<file path="src/rtl/enc_pkg.sv">
// ============================================================================
// enc_pkg : shared types, default sizes and MSB-index helper for the encoder.
// Revision: 1.0
// ============================================================================
`default_nettype none

package enc_pkg;

  localparam int W_DEF  = 8;
  localparam int XW_DEF = 3;

  typedef enum logic [0:0] {
    IDLE  = 1'b0,
    DRAIN = 1'b1
  } state_t;

  // Index of the highest set bit; 0 for an all-zero vector.
  function automatic logic [XW_DEF-1:0] msb_index(input logic [W_DEF-1:0] v);
    msb_index = '0;
    for (int i = 0; i < W_DEF; i++) begin
      if (v[i]) msb_index = XW_DEF'(i);
    end
  endfunction

endpackage

`default_nettype wire

</file>
<file path="src/rtl/priority_enc8.sv">
// ============================================================================
// priority_enc8 : combinational highest-set-bit encoder with any-bit flag.
// Revision: 1.0
// ============================================================================
`default_nettype none

module priority_enc8
  import enc_pkg::*;
#(
  parameter int W = W_DEF
) (
  input  logic [W-1:0]         pending_i,
  output logic [$clog2(W)-1:0] x_o,
  output logic                 any_o
);

  localparam int XW = $clog2(W);

  assign any_o = |pending_i;

  generate
    if (W == W_DEF) begin : g_def
      assign x_o = msb_index(pending_i);
    end else begin : g_gen
      always_comb begin
        x_o = '0;
        for (int i = 0; i < W; i++) begin
          if (pending_i[i]) x_o = XW'(i);
        end
      end
    end
  endgenerate

endmodule

`default_nettype wire

</file>
<file path="src/rtl/encoder8_serializer.sv">
// ============================================================================
// encoder8_serializer : captures a request vector and emits set-bit indices,
// highest first, over valid/ready. Optional macro: ENC_MULTI_ERR_EN.
// Revision: 1.0
// ============================================================================
`default_nettype none

module encoder8_serializer
  import enc_pkg::*;
#(
  parameter int W = W_DEF
) (
  input  logic                 clk,
  input  logic                 rst,
  input  logic                 en,
  input  logic                 load,
  input  logic [W-1:0]         D,
  output logic [$clog2(W)-1:0] x,
  output logic                 out_valid,
  input  logic                 out_ready,
  output logic                 busy,
`ifdef ENC_MULTI_ERR_EN
  output logic                 multi_err,
`endif
  output logic                 done
);

  localparam int XW = $clog2(W);
  localparam logic [W-1:0] ONE = W'(1);

  state_t         state_q, state_d;
  logic [W-1:0]   pending_q, pending_d;
  logic           done_q, done_d;
  logic [XW-1:0]  w_x;
  logic           w_any;
  logic           w_xfer;
  logic           w_load_acc;

  priority_enc8 #(.W(W)) u_penc (
    .pending_i (pending_q),
    .x_o       (w_x),
    .any_o     (w_any)
  );

  assign busy       = (state_q == DRAIN);
  assign out_valid  = busy && en;
  assign x          = w_x;
  assign done       = done_q;
  assign w_xfer     = out_valid && out_ready;
  assign w_load_acc = en && load && (D != '0) && (state_q == IDLE);

  always_comb begin
    state_d   = state_q;
    pending_d = pending_q;
    done_d    = 1'b0;
    case (state_q)
      IDLE: begin
        if (w_load_acc) begin
          pending_d = D;
          state_d   = DRAIN;
        end
      end
      DRAIN: begin
        if (!w_any) begin
          // Unreachable recovery: never sit in DRAIN with nothing pending.
          state_d = IDLE;
        end else if (w_xfer) begin
          pending_d = pending_q & ~(ONE << w_x);
          if (pending_d == '0) begin
            state_d = IDLE;
            done_d  = 1'b1;
          end
        end
      end
      default: state_d = IDLE;
    endcase
  end

  always_ff @(posedge clk) begin
    if (rst) begin
      state_q   <= IDLE;
      pending_q <= '0;
      done_q    <= 1'b0;
    end else begin
      state_q   <= state_d;
      pending_q <= pending_d;
      done_q    <= done_d;
    end
  end

`ifdef ENC_MULTI_ERR_EN
  logic multi_err_q;

  always_ff @(posedge clk) begin
    if (rst) multi_err_q <= 1'b0;
    else     multi_err_q <= w_load_acc && ((D & (D - ONE)) != '0);
  end

  assign multi_err = multi_err_q;
`endif

endmodule

`default_nettype wire
</file>
<file path="config.mk">
export PLATFORM = asap7
export DESIGN_NAME = encoder8_serializer
export DESIGN_NICKNAME = d
export VERILOG_FILES = /design/src/rtl/enc_pkg.sv /design/src/rtl/priority_enc8.sv /design/src/rtl/encoder8_serializer.sv
export SDC_FILE = /design/constraint.sdc
export NUM_CORES = 1
export LEC_CHECK = 0
export BUFFER_PORTS_ARGS = -buffer_cell BUFx2_ASAP7_75t_R
export CORE_UTILIZATION = 30
export CORNER = BC
export CTS_BUF_LIST = BUFx4_ASAP7_75t_R
export DETAILED_ROUTE_END_ITERATION = 10
export PLACE_DENSITY = 0.58
export SYNTH_ARGS = -nofsm -noshare
export SYNTH_HDL_FRONTEND = slang
export SYNTH_HIERARCHICAL = 1
export SYNTH_MINIMUM_KEEP_SIZE = 0
export SYNTH_SLANG_ARGS = --single-unit
</file>
<file path="constraint.sdc">
# times in ps, capacitances in fF
create_clock -name clk -period 210 [get_ports clk]
set_input_delay 10.5 -clock clk [delete_from_list [all_inputs] [get_ports clk]]
set_output_delay 10.5 -clock clk [all_outputs]
set_load 10 [all_outputs]
</file>
## Word-level counts from Yosys, hierarchy flattened

Index checks and enable logic that the tools add are counted.
Widths: inputs -> output; s select.

| storage, ports and cells | value |
|---|---|
| register bits after elaboration | 10 |
| latch bits | 0 |
| memory bits (writable) | 0 |
| bits in read-only memories | 0 |
| input port bits | 13 |
| output and inout bits | 6 |
| memories | 0 |

| cells by class | value |
|---|---|
| add/sub/neg operators | 0 |
| multipliers | 0 |
| div/mod/pow operators | 0 |
| order comparisons | 0 |
| eq/ne operators | 3 |
| shifts and indexed selects | 1 |
| muxes and demuxes | 17 |
| bitwise logic cells | 5 |
| reduce and logical (&&, ||, !) cells | 10 |

Operators by type and width:

| cell | number |
|---|---|
| $mux 8 | 3 |
| $pmux 8 s2 | 1 |
| $mux 3 | 4 |
| $and 8x8->8 | 1 |
| $logic_not 8->1 | 1 |
| $not 8->8 | 1 |
| $reduce_bool 8->1 | 1 |
| $reduce_or 8->1 | 1 |
| $shl 1x3->8 const A | 1 |
| $mux 1 | 6 |
| $logic_and 1x1->1 | 5 |
| $mux 2 | 2 |
| $ne 2x1->1 const B | 2 |
| $reduce_or 4->1 | 1 |
| $not 1->1 | 3 |
| $reduce_and 3->1 | 1 |
| $ne 2x2->1 const B | 1 |
| $pmux 1 s2 | 1 |

## Longest topological paths before layout

Gate-level depths: netlist (run 1).

| logic depth | value |
|---|---|
| depth in word-level cells | 15 |
| gate-level depth with buffers | 10 |
| mapped depth without buffers | 9 |

## By module

Netlist (run 1), hierarchy kept.

By module, submodules not included:

| module | times used | cells an instance | area each (sq um) | sequential area each (sq um) |
|---|---|---|---|---|
| encoder8_serializer | 1 | 93 | 10.673 | 2.916 |
| priority_enc8 | 1 | 10 | 0.919 | 0.000 |

## Worst setup path before layout (run 1)

Ideal clock, no wire load.

| timing | value |
|---|---|
| path type | flip-flop to flip-flop |
| start point | reg pending_q[4] |
| end point | reg state_q, in the netlist busy |
| arrival time | 250.1 ps |
| data required time | 197.0 ps |
| slack | -53.1 ps |
| cell stages (with the launch flop) | 11 |
| clock period less this slack | 263.1 ps |
| cell sequence | DFFHQNx1 > INVx1 > NOR2x1 > OA21x2 > OR3x1 > BUFx2 > AND3x1 > AO33x2 > AO21x1 > AND4x1 > AOI211x1 |

| on the way | value |
|---|---|
| cells in the longest elaborated chain, start to end | 12 |
| elaborated cells between the ends (all ways) | 13 |

Ends and longest elaborated chain:

| item | RTL line | source |
|---|---|---|
| start, declared | encoder8_serializer.sv:32 | `logic [W-1:0] pending_q, pending_d;` |
| start signal, assigned | encoder8_serializer.sv:86 | `pending_q <= pending_d;` |
| $mux 3 (4 in a row) | enc_pkg.sv:21 | `if (v[i]) msb_index = XW_DEF'(i);` |
| named net x[1] | encoder8_serializer.sv:18 | `output logic [$clog2(W)-1:0] x,` |
| $shl 1x3->8 | encoder8_serializer.sv:68 | `pending_d = pending_q & ~(ONE << w_x);` |
| $not 8->8 | encoder8_serializer.sv:68 |  |
| $and 8x8->8 | encoder8_serializer.sv:68 |  |
| $logic_not 8->1 | encoder8_serializer.sv:69 | `if (pending_d == '0) begin` |
| $mux 1 | encoder8_serializer.sv:69 |  |
| $mux 1 | encoder8_serializer.sv:67 | `end else if (w_xfer) begin` |
| $mux 1 | encoder8_serializer.sv:64 | `if (!w_any) begin` |
| $pmux 1 s2 | encoder8_serializer.sv:56 | `case (state_q)` |
| end signal, assigned | encoder8_serializer.sv:85 | `state_q <= state_d;` |
| end, declared | encoder8_serializer.sv:31 | `state_t state_q, state_d;` |

The timed path passes the listed nets, and every way through them passes these cells.
A chain may end at the register's enable or synchronous reset.

## Worst setup path in the final report (run 1)

| timing | value |
|---|---|
| start point | reg pending_q[5] |
| end point | reg state_q, in the netlist busy |

| on the way | value |
|---|---|
| cells in the longest elaborated chain, start to end | 11 |
| elaborated cells between the ends (all ways) | 12 |

Ends and longest elaborated chain:

| item | RTL line |
|---|---|
| $mux 3 (3 in a row) | enc_pkg.sv:21 |
| $shl 1x3->8 | encoder8_serializer.sv:68 |
| $not 8->8 | encoder8_serializer.sv:68 |
| $and 8x8->8 | encoder8_serializer.sv:68 |
| $logic_not 8->1 | encoder8_serializer.sv:69 |
| $mux 1 | encoder8_serializer.sv:69 |
| $mux 1 | encoder8_serializer.sv:67 |
| $mux 1 (*) | encoder8_serializer.sv:64 |
| $pmux 1 s2 (*) | encoder8_serializer.sv:56 |

Every way passes the cells marked *; elsewhere a longest branch is shown, timed or not.

==> results of run 1 <==
==> metrics by stage <==
step / setup slack [ps] / TNS [ps] / instances
2_1_floorplan: -23.6 / -77.6 / 103
3_3_place_gp: 0.505 / 0 / 167
3_5_place_dp: -4.27 / -4.27 / 167
4_1_cts: 0.822 / 0 / 184
5_1_grt: -5.43 / -5.43 / 184
6_report: -0.0385 / -0.0385 / 184
==> critical path, cell delays in order, from the launching register on <==
cell and delay [ps]:
DFFHQNx1 38, INVx1 14, NOR2x1 11, OA21x2 15, OR3x2 29, AND3x1 18
AO33x2 27, AO21x1 19, AND4x1 14, AOI211x1 11
==> final timing paths <==
check | slack (ps) | endpoint | from | depth (start not counted)
max | -0.04 | busy | pending_q[5] | 9
min | 4 | pending_q[3] | D[3] | 4
max reg2reg | -0.04 | busy | pending_q[5] | 9
min reg2reg | 50 | pending_q[3] | pending_q[3] | 2
==> cell usage in the layout (no fill, tap or decap), types with 3 or more instances in the layout <==
cell type	Yosys	routed
NOR2x1	5	5
NAND2x1	11	11
DFFHQNx1	10	10
AND4x1	3	3
OR3x1	3	3
AO21x1	14	14
AND2x2	5	5
BUFx3	0	11
INVx1	17	14
BUFx4	0	3
INVx2	0	3
AOI21x1	7	7
BUFx2	4	26
==> logic make-up (layout without fill, tap and decap cells) <==
kind of cell / after synthesis / after routing / synth area share, %
AND/OR/NAND/NOR: 38 / 39 / 31.2
buffers and inverters: 23 / 59 / 11.4
AO/OA/AOI/OAI: 32 / 32 / 32.2
flip-flops: 10 / 10 / 25.2
==> registers in the layout (all words and copies together), names as in the netlist <==
name and count:
pending_q 8, busy 1, done 1
==> area by class of cell <==
type / count / share of cell area, %
timing repair buffer: 39 / 19.7
inverter: 17 / 4.96
sequential: 10 / 18.4
tap: 44 / 8.08
multi-input combinational: 71 / 47.0
clock buffer: 3 / 1.93
==> metal layers <==
layer  vias up  GRT usage (%)  wire length [microns]
M7           -              0                      0
M6           0              0                      0
M5           0           2.51                      9
M4          10           2.27                     25
M3          61           10.9                    123
M2         540           11.1                    110
M1         429              -                      -
==> cells in the mapped netlist, types with 2 or more instances <==
master,count
NOR2x1,5
NAND2x1,11
OR4x2,2
BUFx6f,2
AOI211x1,2
DFFHQNx1,10
AND4x1,3
AND2x2,5
AO21x1,14
INVx1,17
AOI21x1,7
BUFx2,4
OA21x2,2
AND3x1,2
OR3x1,3
OR2x4,2
AO31x2,2
==> where the power goes <==
group	switching, mW	internal, mW	leakage [nW]	total (mW)
combinational	0.0697	0.0526	8.43	0.122
clock	0.0246	0.0341	0.228	0.0588
sequential	0.00304	0.0777	1.63	0.0807
total	0.0974	0.164	10.3	0.262
==> repair_timing <==
item                                   in CTS  in global routing
pin swaps                                   2                  0
endpoints found under the hold margin       9                  0
setup buffers                               5                  0
resized for setup                           1                  2
hold buffers                                8                  0
gates cloned                                1                  0
setup endpoints to repair                   2                  1
==> impl_metrics.yaml, run 1 <==
layout:
  multiInputGateArea_sq_um: 7.46
  synthToLayoutAreaGrowth_pct: 37.0
  drive_above_1_share_pct: 46.4
  final_area_sq_um: 15.9
  fin_nets: 155
  regArea_sq_um: 2.92
  utilization_pct: 43.4
  n_fill_cell: 199
  diodes: 0
power:
  leakagePower_nw: 10.3
  cellPowerDensity_mw_per_mm2: 16500
  power_uw: 262
  ir_drop_mv: 2.93
sta:
  hold_violations: 0
  period_needed_ps: 210
  drv_slew: 0
  max_clock_freq_mhz: 4760
  worst_slack_ps: -0.0385
  rsz0062_at_grt: "true"
  finClkSkew_ps: 1.06
  timing.final.crit_share_pct: 100
  setup_violations: 1
  max_slew.worst_pin.slew_ps: 44.9
  slew_headroom_pct: 86.0
  hold_ws_ps: 4.07
critical_path:
  worstPathArrival_ps: 233
  path_class: "reg2reg"
  cp_data_required_time_ps: 233
  cp-start-kind: "register"
  end_kind: "register"
  cp_max_fo: 5
placement:
  place_congestion: 0.484
  dpl.hpwl_microns: 200
  portBuffers: 18
  dpl_cell_area_sq_um: 14.3
die:
  dieArea_sq_um: 67.5
  core_area_sq_um: 36.6
  fp.dieW_microns: 8.22
  io_pins: 19
  initial_utilization_pct: 31.7
  std_cell_rows: 22
  die_h_microns: 8.22
clocking:
  cts_buffers: 3
  clock_sinks: 10
  cts_buffer_depth: 2
  cts_root_buffer: "BUFx4"
  cts_tree: "built"
  clk_pin_slew_ps: 11
  clk_latency_ps: 35
  cts_max_level: 1
yosys:
  ys.warnings.count: 33
  async_flop_share_pct: 0
  synthTopCellsByArea: "DFFHQNx1, AO21x1, NAND2x1, AOI21x1, INVx1"
  synthCells: 103
  yosys_register_bits: 10
  avgSynthCellArea_sq_um: 0.113
  syn_nets: 116
  seq_area_frac_synth_pct: 25.2
  syn_area_sq_um: 11.6
  synth_top_area_share_pct: 25.2
  yosys.area.top_type: "DFFHQNx1"
  dominantRegCellSynth: "DFFHQNx1"
  ys_types: 27
status:
  violations: "negative setup slack"
  status: "complete, but fails checks"
routing:
  first_iter_violations: 45
  route.detailed.drc: 0
  wl_per_cell_microns: 1.46
  final_antenna_net_count: 0
  vias: 1040
  vias_per_cell: 5.65
  routed_wl_microns: 269
  drt-pass1-iter-count: 2
global_route:
  grt_overflow: 0
  grt_max_degree: 11
  grt_use_total_pct: 5.46
  grt_pass1_vias: 1030
  grt_pass1_wl_microns: 456
min_path:
  hold_class: "in2reg"
job:
  maxCapViolCount: 0
(Power assumes the default switching activity.)
==> run 2: changes to the inputs <==
Settings changed: ABC_AREA set to 1.
==> impl_metrics.yaml, run 2 <==
routing:
  first_iter_violations: 5
  wirelength_m2_microns: 114
  routed_wl_microns: 258
  wl_per_cell_microns: 1.32
  drt-pass1-iter-count: 3
  vias_per_cell: 4.99
  route.detailed.drc: 0
  m3_length_microns: 117
  final_antenna_net_count: 0
  wl_m4_microns: 20
  vias: 974
sta:
  setup_violations: 0
  drv_slew: 0
  slew_headroom_pct: 83.9
  max_clock_freq_mhz: 4960
  timing.final.crit_share_pct: 96.0
  hold_violations: 0
  rsz0062_at_grt: "false"
  max_slew.worst_pin.slew_ps: 51.5
  finClkSkew_ps: 0.851
  period_needed_ps: 202
  hold_ws_ps: 3.72
yosys:
  synth_top_cells_by_count: "NOR2x1, INVx1, OAI21x1, DFFHQNx1"
  yosys.area.top_type: "DFFHQNx1"
  synthTopCellsByArea: "DFFHQNx1, NOR2x1, OAI21x1, NOR2x2, AOI21x1"
  seq_area_frac_synth_pct: 21.1
  synth_top_area_share_pct: 21.1
  async_flop_share_pct: 0
  dominantRegCellSynth: "DFFHQNx1"
  syn_area_sq_um: 13.8
  yosysMostFrequentCell: "NOR2x1"
  synthCells: 119
  syn_nets: 132
  avgSynthCellArea_sq_um: 0.116
  ys_types: 23
  ys.warnings.count: 33
  yosys_register_bits: 10
layout:
  largest_register_ffs: 8
  regMostFlops: "pending_q"
  final_cell_mix: "BUFx2, NOR2x1, INVx1, OAI21x1, DFFHQNx1"
  fin_nets: 162
  diodes: 0
  mostFrequentLayoutCell: "BUFx2"
  synthToLayoutAreaGrowth_pct: 26.0
  drive_above_1_share_pct: 46.3
  n_fill_cell: 221
  utilization_pct: 39.9
critical_path:
  cp_slowest_cell: "DFFHQNx1"
  cpMostUsedCell: "NOR2x1"
  path_class: "reg2reg"
  cp_data_required_time_ps: 241
  cp.depth: 12
  end_kind: "register"
  path_buf_inv: 3
  critPathTopFamily: "simple AND/OR/NAND/NOR gates"
  cp-start-kind: "register"
  path_cells: "INVx2 -> INVx2 -> OAI21x1 -> AOI21x1 -> OAI21x1 -> INVx1 -> NOR2x1 -> AOI21x1 -> NOR2x1 -> NAND3x1 -> NOR2x1 -> AND2x2"
  reg2reg_depth: 12
  cp_max_fo: 6
  cpPeakStageDelay_ps: 44
  worstPathArrival_ps: 233
global_route:
  grt_pass1_wl_microns: 432
  grt_use_total_pct: 4.48
  grt_overflow: 0
  grt_max_degree: 11
  grt_pass1_vias: 1013
clocking:
  cts_root_buffer: "BUFx4"
  cts_setup_buffers: 0
  clk_pin_slew_ps: 11
  cts_tree: "built"
  clk_latency_ps: 35
  cts_buffer_depth: 2
  cts_max_level: 1
  clock_sinks: 10
  cts_buffers: 3
placement:
  portBuffers: 18
  place_congestion: 0.504
  dpl.hpwl_microns: 237
min_path:
  hold_class: "in2reg"
  whs_path_depth: 4
die:
  initial_utilization_pct: 31.6
  fp.dieW_microns: 8.79
  die_h_microns: 8.79
  dieArea_sq_um: 77.3
  std_cell_rows: 24
  core_area_sq_um: 43.7
  io_pins: 19
power:
  leakagePower_nw: 10.5
  ir_drop_mv: 2.78
  cellPowerDensity_mw_per_mm2: 18700
job:
  maxCapViolCount: 0
status:
  status: "completed"
[run 2: changes by cell type in the layout (fill, tap and decap cells not counted), moves of 3 or more]
cell / change
OR3x1: -3
AND4x1: -3
OAI21x1: +12
BUFx2: -7
NAND3x1: +3
NOR2x2: +8
BUFx3: -3
AO21x1: -6
INVx2: +5
NOR2x1: +12
NAND2x1: -4
AND2x2: +3
[run 2: kinds of logic (layout without fill, tap and decap cells)]
| kind of cell | Yosys count | count (layout) | share of synthesized area [%] |
|---|---|---|---|
| AOI/OAI and AO/OA | 31 | 31 | 24.0 |
| and+or+nand+nor | 54 | 54 | 45.4 |
| buffers and inverters | 24 | 52 | 9.48 |
| DFF | 10 | 10 | 21.1 |
[run 2: final cells by class]
| cell class | count | area (sq um) | share of cell area (%) |
|---|---|---|---|
| inverters | 22 | 1.12 | 6.44 |
| multi-input cells | 85 | 9.61 | 55.1 |
| flip-flops and latches | 10 | 2.92 | 16.7 |
| repair buffers | 27 | 2.08 | 12.0 |
| clock buffers | 3 | 0.306 | 1.76 |
| well taps | 48 | 1.40 | 8.03 |
[run 2: routing by layer]
layer,global-route usage (%),share of wire [%],vias to the layer above
M7,0,0,-
M6,0,0,0
M5,1.52,2.3,0
M4,2.09,7.8,7
M3,8.53,45,39
M2,9.69,44,501
M1,-,-,427
[run 2: metrics by stage]
step / total power, mW / setup TNS [ps] / setup WS [ps] / cells / cell area, sq um
after floorplan: 0.239 / -76.1 / -14.4 / 119 / 13.9
after global placement: 0.271 / 0 / 4.67 / 191 / 17.1
after detailed placement: 0.271 / 0 / 5.95 / 191 / 17.1
after CTS: 0.329 / 0 / 7.30 / 195 / 17.4
after global routing: 0.339 / 0 / 0.271 / 195 / 17.4
final: 0.326 / 0 / 8.30 / 195 / 17.4
[run 2: final timing paths]
kind | start | to | slack [ps]
worst max register to register | pending_q[3] | done | 8
worst max-delay path | pending_q[3] | done | 8
worst min-delay path | D[7] | pending_q[7] | 4
worst min register to register | pending_q[3] | pending_q[3] | 54
[run 2: power breakdown]
group | internal [mW] | switching, mW | leakage, nW | total, mW
Combinational | 0.0649 | 0.116 | 8.66 | 0.181
Sequential | 0.0822 | 0.00574 | 1.62 | 0.0879
Clock | 0.0341 | 0.0237 | 0.228 | 0.0578
[run 2: tightest hold or removal path: stages]
cell and delay [ps]:
BUFx2 12, AO21x1 14, NOR2x1 8, NOR2x2 6
[run 2: repair_timing]
| action | in CTS | in global routing |
|---|---|---|
| resized for setup | 0 | 0 |
| hold endpoints to repair | 1 | 0 |
| setup endpoints to repair | 0 | 0 |
| hold buffers | 1 | 0 |
==> run 3: changes to the inputs <==
Settings changed: PLACE_DENSITY 0.58 to 0.59, SYNTH_HIERARCHICAL 1 to not set, SYNTH_MINIMUM_KEEP_SIZE 0 to not set.
==> impl_metrics.yaml, run 3 <==
die:
  dieArea_sq_um: 63.9
  std_cell_rows: 21
  die_h_microns: 8.00
  core_area_sq_um: 33.7
  io_pins: 19
  initial_utilization_pct: 32.0
  fp.dieW_microns: 8.00
clocking:
  clk_latency_ps: 36
  ctsResizeCount: 0
  cts_buffers: 3
  clk_pin_slew_ps: 12
  cts_setup_buffers: 0
  clock_sinks: 10
  cts_buffer_depth: 2
  cts_max_level: 1
  cts_tree: "built"
  cts_root_buffer: "BUFx4"
power:
  switchingPower_uw: 107
  ir_drop_mv: 3.50
  p_sw_share_pct: 40.2
  pwr-share-seq_pct: 32.4
  power.share.clock_pct: 23.6
  cellPowerDensity_mw_per_mm2: 19200
  p_int_uw: 159
  leakagePower_nw: 8.21
  combPwrFrac_pct: 44.0
routing:
  route.detailed.drc: 0
  drt-pass1-iter-count: 2
  m3_length_microns: 102
  vias_per_cell: 5.52
  final_antenna_net_count: 0
  wirelength_m2_microns: 81
  routed_wl_microns: 216
  first_iter_violations: 33
  wl_per_cell_microns: 1.38
  vias: 866
  wl_m4_microns: 15
  dr.max_layer_used: "M5"
layout:
  n_fill_cell: 186
  mostFrequentLayoutCell: "BUFx2"
  largest_register_ffs: 8
  regArea_sq_um: 2.92
  multiInputGateArea_sq_um: 6.69
  drive_above_1_share_pct: 43.5
  final_area_sq_um: 13.9
  fin_nets: 129
  final_cell_mix: "BUFx2, INVx1, DFFHQNx1, AO21x1, OA21x2"
  diodes: 0
  regMostFlops: "pending_q"
  synthToLayoutAreaGrowth_pct: 28.5
critical_path:
  worstPathArrival_ps: 217
  cp-start-kind: "register"
  cp_data_required_time_ps: 239
  cp_max_fo: 11
  path_class: "reg2reg"
  end_kind: "register"
placement:
  dpl.hpwl_microns: 182
  dpl_cell_area_sq_um: 13.3
  place_congestion: 0.465
  dp_slack_ps: 18.1
  portBuffers: 18
sta:
  tns_ps: 0
  setup_violations: 0
  timing.final.crit_share_pct: 89.4
  finClkSkew_ps: 1.06
  hold_violations: 0
  rsz0062_at_grt: "false"
  slew_headroom_pct: 84.6
  drv_slew: 0
  period_needed_ps: 188
  worst_slack_ps: 22.4
  max_slew.worst_pin.slew_ps: 49.4
  max_clock_freq_mhz: 5330
yosys:
  synth_top_cells_by_count: "INVx1, DFFHQNx1, AO21x1, OA21x2, AOI21x1"
  syn_nets: 101
  ys_types: 26
  ys.warnings.count: 1
  avgSynthCellArea_sq_um: 0.123
  yosys_register_bits: 10
  synth_top_area_share_pct: 27.0
  dominantRegCellSynth: "DFFHQNx1"
  synthTopCellsByArea: "DFFHQNx1, OA21x2, AOI21x1, AO21x1, OAI21x1"
  yosysMostFrequentCell: "INVx1"
  async_flop_share_pct: 0
  yosys.area.top_type: "DFFHQNx1"
  syn_area_sq_um: 10.8
  seq_area_frac_synth_pct: 27.0
  synthCells: 88
global_route:
  grt_overflow: 0
  grt_max_degree: 12
  grt_pass1_wl_microns: 371
  grt_pass1_vias: 875
  grt_use_total_pct: 4.48
status:
  status: "completed"
min_path:
  hold_class: "in2reg"
job:
  maxCapViolCount: 0
[run 3: cells by family (layout without fill, tap and decap cells)]
family                   count (synthesis)  after routing  synth area share (%)
AO/OA/AOI/OAI                           33             33                  32.7
AND/OR/NAND/NOR                         28             28                  28.1
buffers and inverters                   16             43                  10.9
flip-flops                              10             10                  27.0
adder cells (fa/ha/maj)                  1              1                  1.22
[run 3: critical path, cell delays in order (launching register included)]
cell and delay, ps:
DFFHQNx1 46, NAND2x1 16, INVx1 12, AND3x2 24, AO21x2 20, NAND2x2 13, INVx3 17, AO21x1 15
AND3x1 17
[run 3: final cells by class]
type,count,share of cell area (%)
multi-input combinational,62,48.3
inverter,13,5.05
timing repair buffer,26,14.2
tap,42,8.83
sequential,10,21.0
clock inverter,1,0.421
clock buffer,3,2.21
[run 3: path summary, 6_finish.rpt]
path	startpoint	to	slack [ps]	depth (start not counted)
hold / removal	D[2]	pending_q[2]	1	4
setup reg to reg	pending_q[3]	pending_q[7]	22	8
setup / recovery	pending_q[3]	pending_q[7]	22	8
hold reg to reg	pending_q[2]	pending_q[2]	52	2
[run 3: routing by layer]
metal	vias to the layer above	track usage (%)
M1	354	-
M2	454	9.26
M3	42	8.72
M4	16	1.07
M5	0	2.96
M6	0	0
M7	-	0
[run 3: stage by stage]
| stage | hold WS (ps) | total power [mW] | util (%) | instances |
|---|---|---|---|---|
| final | 1.01 | 0.267 | 41.2 | 157 |
| after global routing | 1.81 | 0.275 | 41.2 | 157 |
| after CTS | 0.901 | 0.267 | 41.2 | 157 |
| after detailed placement | 28.3 | 0.204 | 39.4 | 150 |
| after global placement | 29.1 | 0.204 | 39.4 | 150 |
| after floorplan | 21.0 | 0.185 | - | 88 |
[run 3: power by group through the flow]
stage                     sequential, mW  combinational [mW]  clock, mW
final                             0.0865               0.117     0.0630
after global routing              0.0869               0.122     0.0659
after CTS                         0.0866               0.118     0.0632
after detailed placement          0.0887               0.116          0
after global placement            0.0887               0.116          0
after floorplan                   0.0891              0.0958          0
[run 3: repair_timing]
action                     in CTS  in global routing
setup endpoints to repair       0                  0
hold buffers                    3                  0
hold endpoints to repair        4                  0
